**config.mk**
```make
export PLATFORM = asap7
export DESIGN_NAME = square_wave_synth
export DESIGN_NICKNAME = d
export VERILOG_FILES = /design/src/rtl/square_wave_synth.sv
export SDC_FILE = /design/constraint.sdc
export NUM_CORES = 1
export LEC_CHECK = 0
export BUFFER_PORTS_ARGS = -buffer_cell BUFx2_ASAP7_75t_R
export CAP_MARGIN = 40
export CORE_ASPECT_RATIO = 0.5
export CORE_UTILIZATION = 38
export CORNER = TC
export CTS_CLUSTER_DIAMETER = 10
export DETAILED_ROUTE_END_ITERATION = 6
export PLACE_DENSITY = 0.54
export SYNTH_ARGS = -nofsm -noshare
export SYNTH_HDL_FRONTEND = slang
export SYNTH_SLANG_ARGS = --single-unit
export TNS_END_PERCENT = 5
```
**constraint.sdc**
```tcl
# times in ps, capacitances in fF
create_clock -name clk -period 350 [get_ports clk]
set_input_delay 52.5 -clock clk [delete_from_list [all_inputs] [get_ports clk]]
set_output_delay 52.5 -clock clk [all_outputs]
set_load 1 [all_outputs]
```
**src/rtl/square_wave_synth.sv**
```systemverilog
// square_wave_synth: N-channel programmable square-wave generator with shared prescaler,
// register-programmable periods, phase-sync restart and registered channel-count mix.
module square_wave_synth #(
    parameter int NUM_CH = 4,
    parameter int CNT_W  = 12,
    parameter int PRE_W  = 4,
    parameter int CH_W   = $clog2(NUM_CH),
    parameter int MIX_W  = $clog2(NUM_CH + 1)
) (
    input  logic              clk,
    input  logic              rst_n,
    input  logic [PRE_W-1:0]  prescale,
    input  logic              wr_en,
    input  logic [CH_W-1:0]   wr_ch,
    input  logic [CNT_W-1:0]  wr_data,
    input  logic              sync,
    output logic [NUM_CH-1:0] wave,
    output logic [MIX_W-1:0]  mix,
    output logic              tick
);
    logic [PRE_W-1:0]  pre_q, pre_d;
    logic [CNT_W-1:0]  period_q [NUM_CH];
    logic [CNT_W-1:0]  period_d [NUM_CH];
    logic [CNT_W-1:0]  cnt_q [NUM_CH];
    logic [CNT_W-1:0]  cnt_d [NUM_CH];
    logic [NUM_CH-1:0] wave_q, wave_d;
    logic [MIX_W-1:0]  mix_q, mix_d;
    logic              tick_q, tick_d, tick_now;

    always_comb begin
        tick_now = pre_q == '0;
        pre_d    = (sync || tick_now) ? prescale : pre_q - 1'b1;
        tick_d   = tick_now && !sync;
        mix_d    = '0;
        wave_d   = wave_q;
        for (int i = 0; i < NUM_CH; i++) begin
            mix_d       = mix_d + MIX_W'(wave_q[i]);
            period_d[i] = (wr_en && wr_ch == CH_W'(i)) ? wr_data : period_q[i];
            cnt_d[i]    = cnt_q[i];
            // sync loads the freshly written period; a tick reload still uses the old one
            if (sync) begin
                cnt_d[i]  = period_d[i];
                wave_d[i] = 1'b0;
            end else if (tick_now) begin
                cnt_d[i] = (cnt_q[i] != '0) ? cnt_q[i] - 1'b1 : period_q[i];
                if (cnt_q[i] == '0)
                    wave_d[i] = (period_q[i] != '0) && !wave_q[i];
            end
        end
    end

    always_ff @(posedge clk or negedge rst_n) begin
        if (!rst_n) begin
            pre_q  <= '0;
            wave_q <= '0;
            mix_q  <= '0;
            tick_q <= 1'b0;
            for (int i = 0; i < NUM_CH; i++) begin
                period_q[i] <= '0;
                cnt_q[i]    <= '0;
            end
        end else begin
            pre_q    <= pre_d;
            wave_q   <= wave_d;
            mix_q    <= mix_d;
            tick_q   <= tick_d;
            period_q <= period_d;
            cnt_q    <= cnt_d;
        end
    end

    assign wave = wave_q;
    assign mix  = mix_q;
    assign tick = tick_q;
endmodule

```
Word-level counts from Yosys, hierarchy flattened

Index checks and enable logic that the tools add are counted.

Add/sub/neg operators: 8
Multiplexer cells: 29
Eq/ne operators: 3
Reductions and logical operators: 38

Operator list:

| kind                                                                 | number |
|---|---|
| 12-bit two-way mux                                                   | 16 |
| 12-bit nonzero test                                                  | 8 |
| 12-bit zero test                                                     | 4 |
| 12-bit by 1-bit subtractor with 12-bit output, second input constant | 4 |
| 1-bit two-way mux                                                    | 12 |
| 2-bit nonzero test                                                   | 5 |
| 1-bit logical AND                                                    | 9 |
| 2-bit AND reduction                                                  | 4 |
| 1-bit zero test                                                      | 5 |
| 2-bit == test, second input constant                                 | 2 |
| 4-bit zero test                                                      | 1 |
| 4-bit two-way mux                                                    | 1 |
| 4-bit by 1-bit subtractor with 4-bit output, second input constant   | 1 |
| 2-bit by 1-bit adder with 3-bit output                               | 1 |
| 3-bit by 1-bit adder with 3-bit output                               | 1 |
| 1-bit by 1-bit adder with 2-bit output                               | 1 |
| 2-bit by 1-bit == test with 1-bit output, second input constant      | 1 |
| 2-bit zero test                                                      | 1 |
| 1-bit logical OR                                                     | 1 |

Word-level logic and storage cells: 93
Output and inout bits: 8
Bits in registers: 108
Input bits: 22

Longest topological paths before layout

Depth after elaboration: 5
Depth in mapped cells: 7
Gate-level depth less buffers: 5

Least setup slack after synthesis

OpenSTA, ideal clock, no wires.

Kind: register to register
Start point: register cnt_q[37] in the netlist's numbering
End point: register cnt_q[47] in the netlist's numbering
Clock period less this slack: 258.3 ps
Setup slack: 91.7 ps
Arrival time: 237.8 ps
Buffers on the path: 1
Cell stages (with the launch flop): 6
Cells stage by stage: DFFASRHQNx1 > AND5x1 > BUFx3 > AND3x1 > AND5x1 > AO221x2

Cells in the longest elaborated chain, start to end: 4
Elaborated cells on any way between the ends: 5
Classes of those cells: add/sub: 1; mux: 3; reduce/logical: 1

RTL lines:

| element                                                                                     | line | source |
|---|---|---|
| from (decl)                                                                                 | 24   | `logic [CNT_W-1:0] cnt_q [NUM_CH];` |
| from (signal assigned)                                                                      | 68   | `cnt_q <= cnt_d;` |
| 12-bit by 1-bit subtractor with 12-bit output / 12-bit nonzero test (equally long branches) | 45   | `cnt_d[i] = (cnt_q[i] != '0) ? cnt_q[i] - 1'b1 : period_q[i];` |
| 12-bit two-way mux *                                                                        | 45   |  |
| 12-bit two-way mux *                                                                        | 44   | `end else if (tick_now) begin` |
| 12-bit two-way mux *                                                                        | 41   | `if (sync) begin` |

Every way passes the cells marked *; elsewhere a longest branch is shown, timed or not. The select of a mux whose other input is x is not followed.
A chain may end at the register's enable or synchronous reset.

Final worst setup path

Start point: register cnt_q[41] in the netlist's numbering
End point: register wave_q[0] (netlist: wave[0])

Cells in the longest elaborated chain, start to end: 3

RTL lines:

| element                       | line | source |
|---|---|---|
| 12-bit zero test              | 46   | `if (cnt_q[i] == '0)` |
| 2-bit nonzero test (no line)  | n/a  |  |
| 2-bit AND reduction (no line) | n/a  |  |
| to (signal assigned)          | 64   | `wave_q <= wave_d;` |
| to (decl)                     | 26   | `logic [NUM_CH-1:0] wave_q, wave_d;` |

No other way between the ends.

==> results.json <==
{
  "status": "complete, no violations",
  "layout-drive-gt1-share_pct": 25.8,
  "grt_pass1_wl_um": 3280,
  "rsz0062_at_grt": "false",
  "ys_async_sr_fraction_pct": 100,
  "syn_area_um2": 93.6,
  "ys_ff_latch": 108,
  "num_antenna_cells": 0,
  "synthAdderAreaFrac_pct": 0.218,
  "path_max_fanout": 11,
  "fp.dieH_um": 13.1,
  "vias": 6659,
  "multi_input_area_um2": 45.2,
  "max_freq_ghz": 3.33,
  "ir_drop_mv": 2.61,
  "cts-root-buf": "BUFx8",
  "routed_wl_um": 2200,
  "fin_crit_sh_pct": 85.7,
  "grt_max_degree": 46,
  "maxCapViolCount": 0,
  "die-area_um2": 317,
  "synthTopCellsByArea": "DFFASRHQNx1 (44%), OA21x2 (5.6%), AO221x1 (4.7%)",
  "avgSynthCellArea_um2": 0.155,
  "ant_nets": 0,
  "ys_seq_area_share_pct": 43.8,
  "hold_violations": 0,
  "tritoncts": "done",
  "gp_congestion": 0.547,
  "start_util_pct": 39.1,
  "synth_comb_area_leader": "compound AO/OA/AOI/OAI gates",
  "cp_slowest_stage_delay_ps": 83,
  "synthTopCellsByCount": "DFFASRHQNx1 (108), INVx1 (77), OA21x2 (51), AND4x1 (34), NAND2x1 (34)",
  "path_cells": "AND3x1 -> AND3x1 -> AND4x1 -> OA21x2",
  "cp_data_required_time_ps": 391,
  "yosysMostFrequentCell": "DFFASRHQNx1",
  "track_usage_pct": 8.61,
  "crit_type": "flop to flop",
  "worstHoldPathType": "input pin to asynchronous set/reset pin",
  "cts.sinks": 108,
  "ctsLongestPathBuffers": 2,
  "firstDrtPassIters": 5,
  "fin_tns_setup_ps": 0,
  "dpl.hpwl_um": 1470,
  "htreeDepth": 3,
  "fill_cells": 1165,
  "timing.critical_path.arrival_ps": 341,
  "synthXorXnorAreaFrac_pct": 3.26,
  "p_total_mw": 0.991,
  "rows": 40,
  "viasPerCell": 8.23,
  "maxSlewViolCount": 0,
  "synth_compound_area_share_pct": 26.0,
  "grt_pass1_vias": 5738,
  "synth-simple-area-share_pct": 18.7,
  "core_area_um2": 239,
  "skew_ps": 5.11,
  "cts_hold_buf": 0,
  "post_drt_wl_per_cell_um": 2.72,
  "hold_slack_ps": 2.02,
  "synth_top_area_cell": "DFFASRHQNx1",
  "synth_top_flop_cell": "DFFASRHQNx1",
  "drc": 0,
  "start_kind": "flop",
  "ioPinCount": 30,
  "drt_first_iter_violations": 218,
  "synth_top_area_share_pct": 43.8,
  "die_w_um": 24.2,
  "p_per_area_nw_per_um2": 9650,
  "synth_cell_types": 43,
  "path_common_cell": "AND3x1",
  "placement.io_buffers": 29,
  "fin_nets": 748,
  "seqCellArea_um2": 40.9,
  "areaGrowthSynthToFinish_pct": 9.74,
  "postSynthCellCount": 605,
  "critPathSlowestCell": "AND3x1",
  "slew_headroom_pct": 51.8,
  "ys_warn_count": 1,
  "leakage_nw": 61.8,
  "cts_resized": 0,
  "clkTransAtPathRegs_ps": 21,
  "timing.rr.start": "cnt_q[41]",
  "post-cts-setup-buffers": 0,
  "clk_latency_ps": 59,
  "end_kind": "flop",
  "startpoint": "cnt_q[41]",
  "cts_made_buffers": 9,
  "grt-ovfl-total": 0,
  "layout_min_cycle_time_ps": 300,
  "worstMarginPinSlew_ps": 154,
  "setup_viol": 0
}
## metrics by stage
| stage | setup WS [ps] | cells | area, µm² | util, % |
|---|---|---|---|---|
| floorplan | 91.7 | 712 | 98.3 | - |
| global placement | 51.0 | 794 | 100 | 41.9 |
| detailed placement | 47.4 | 794 | 100 | 41.9 |
| CTS | 50.8 | 809 | 103 | 42.9 |
| global route | 39.1 | 809 | 103 | 42.9 |
| finish | 50.0 | 809 | 103 | 42.9 |
## critical path: cells and delay by family, from the launching register on
family | cells | cell delay (ps)
AO/OA/AOI/OAI | 1 | 22
AND/OR/NAND/NOR | 3 | 184
flip-flops | 1 | 74
## registers in the layout, summed over array words and instances, names as in the netlist
signal and cells:
period_q 48, pre_q 4, tick 1, wave 4, cnt_q 48, mix 3
## logic make-up (layout without fill, tap and decap cells)
group,after synthesis,count (layout)
other,1,108
AOI/OAI and AO/OA,185,185
DFF,108,108
buffers and inverters,122,139
xor gates and xnor gates,19,19
and+or+nand+nor,169,169
adders and majority gates,1,1
## cells in the final DEF (no fill, tap or decap), types with 6 or more instances in the layout
cell,synthesis,layout
DFFASRHQNx1,108,108
TIEHIx1,1,108
INVx1,77,77
OA21x2,51,51
NAND2x1,34,34
AND4x1,34,34
AO221x1,30,30
BUFx2,20,30
AOI21x1,28,28
AND3x1,18,18
XNOR2x2,18,18
AOI211x1,17,17
AND2x2,15,15
AO21x1,13,13
NAND3x1,13,13
OR4x1,12,12
BUFx3,12,12
NOR2x1,11,11
BUFx8,0,11
OR3x1,10,10
AO222x2,9,9
AND5x1,8,8
OA211x2,8,8
AOI221x1,7,7
OAI21x1,6,6
AO31x2,6,6
## power breakdown
group | leakage, nW | internal [mW] | total [mW] | switching, mW
logic | 38.9 | 0.129 | 0.260 | 0.131
clock network | 3.38 | 0.136 | 0.258 | 0.122
registers | 19.5 | 0.393 | 0.473 | 0.0805
## cell type report
| class | instances | area share (%) |
|---|---|---|
| Clock buffer | 15 | 2.41 |
| Inverter | 82 | 3.58 |
| Multi-Input combinational cell | 374 | 44.0 |
| Sequential cell | 108 | 39.9 |
| Tap cell | 80 | 2.27 |
| Tie cell | 108 | 4.60 |
| Timing Repair Buffer | 42 | 3.29 |
## layer usage
metal	routed length [µm]	GRT usage, %	up-vias	share of wire (%)
M7	0	0	-	0
M4	191	2.50	49	8.7
M3	1020	16.1	359	46
M5	47	2.05	0	2.1
M1	-	-	2329	-
M6	0	0	0	0
M2	941	21.7	3922	43
## final timing paths
path                                 to  slack [ps]  cells after the start
max                             wave[0]          50                      4
min                        period_q[42]           2                      1
max reg2reg                     wave[0]          50                      4
min reg2reg                period_q[38]          66                      1
max in group asynchronous  period_q[36]         231                      2
min in group clk               pre_q[0]          14                      2
(Power assumes the default switching activity.)
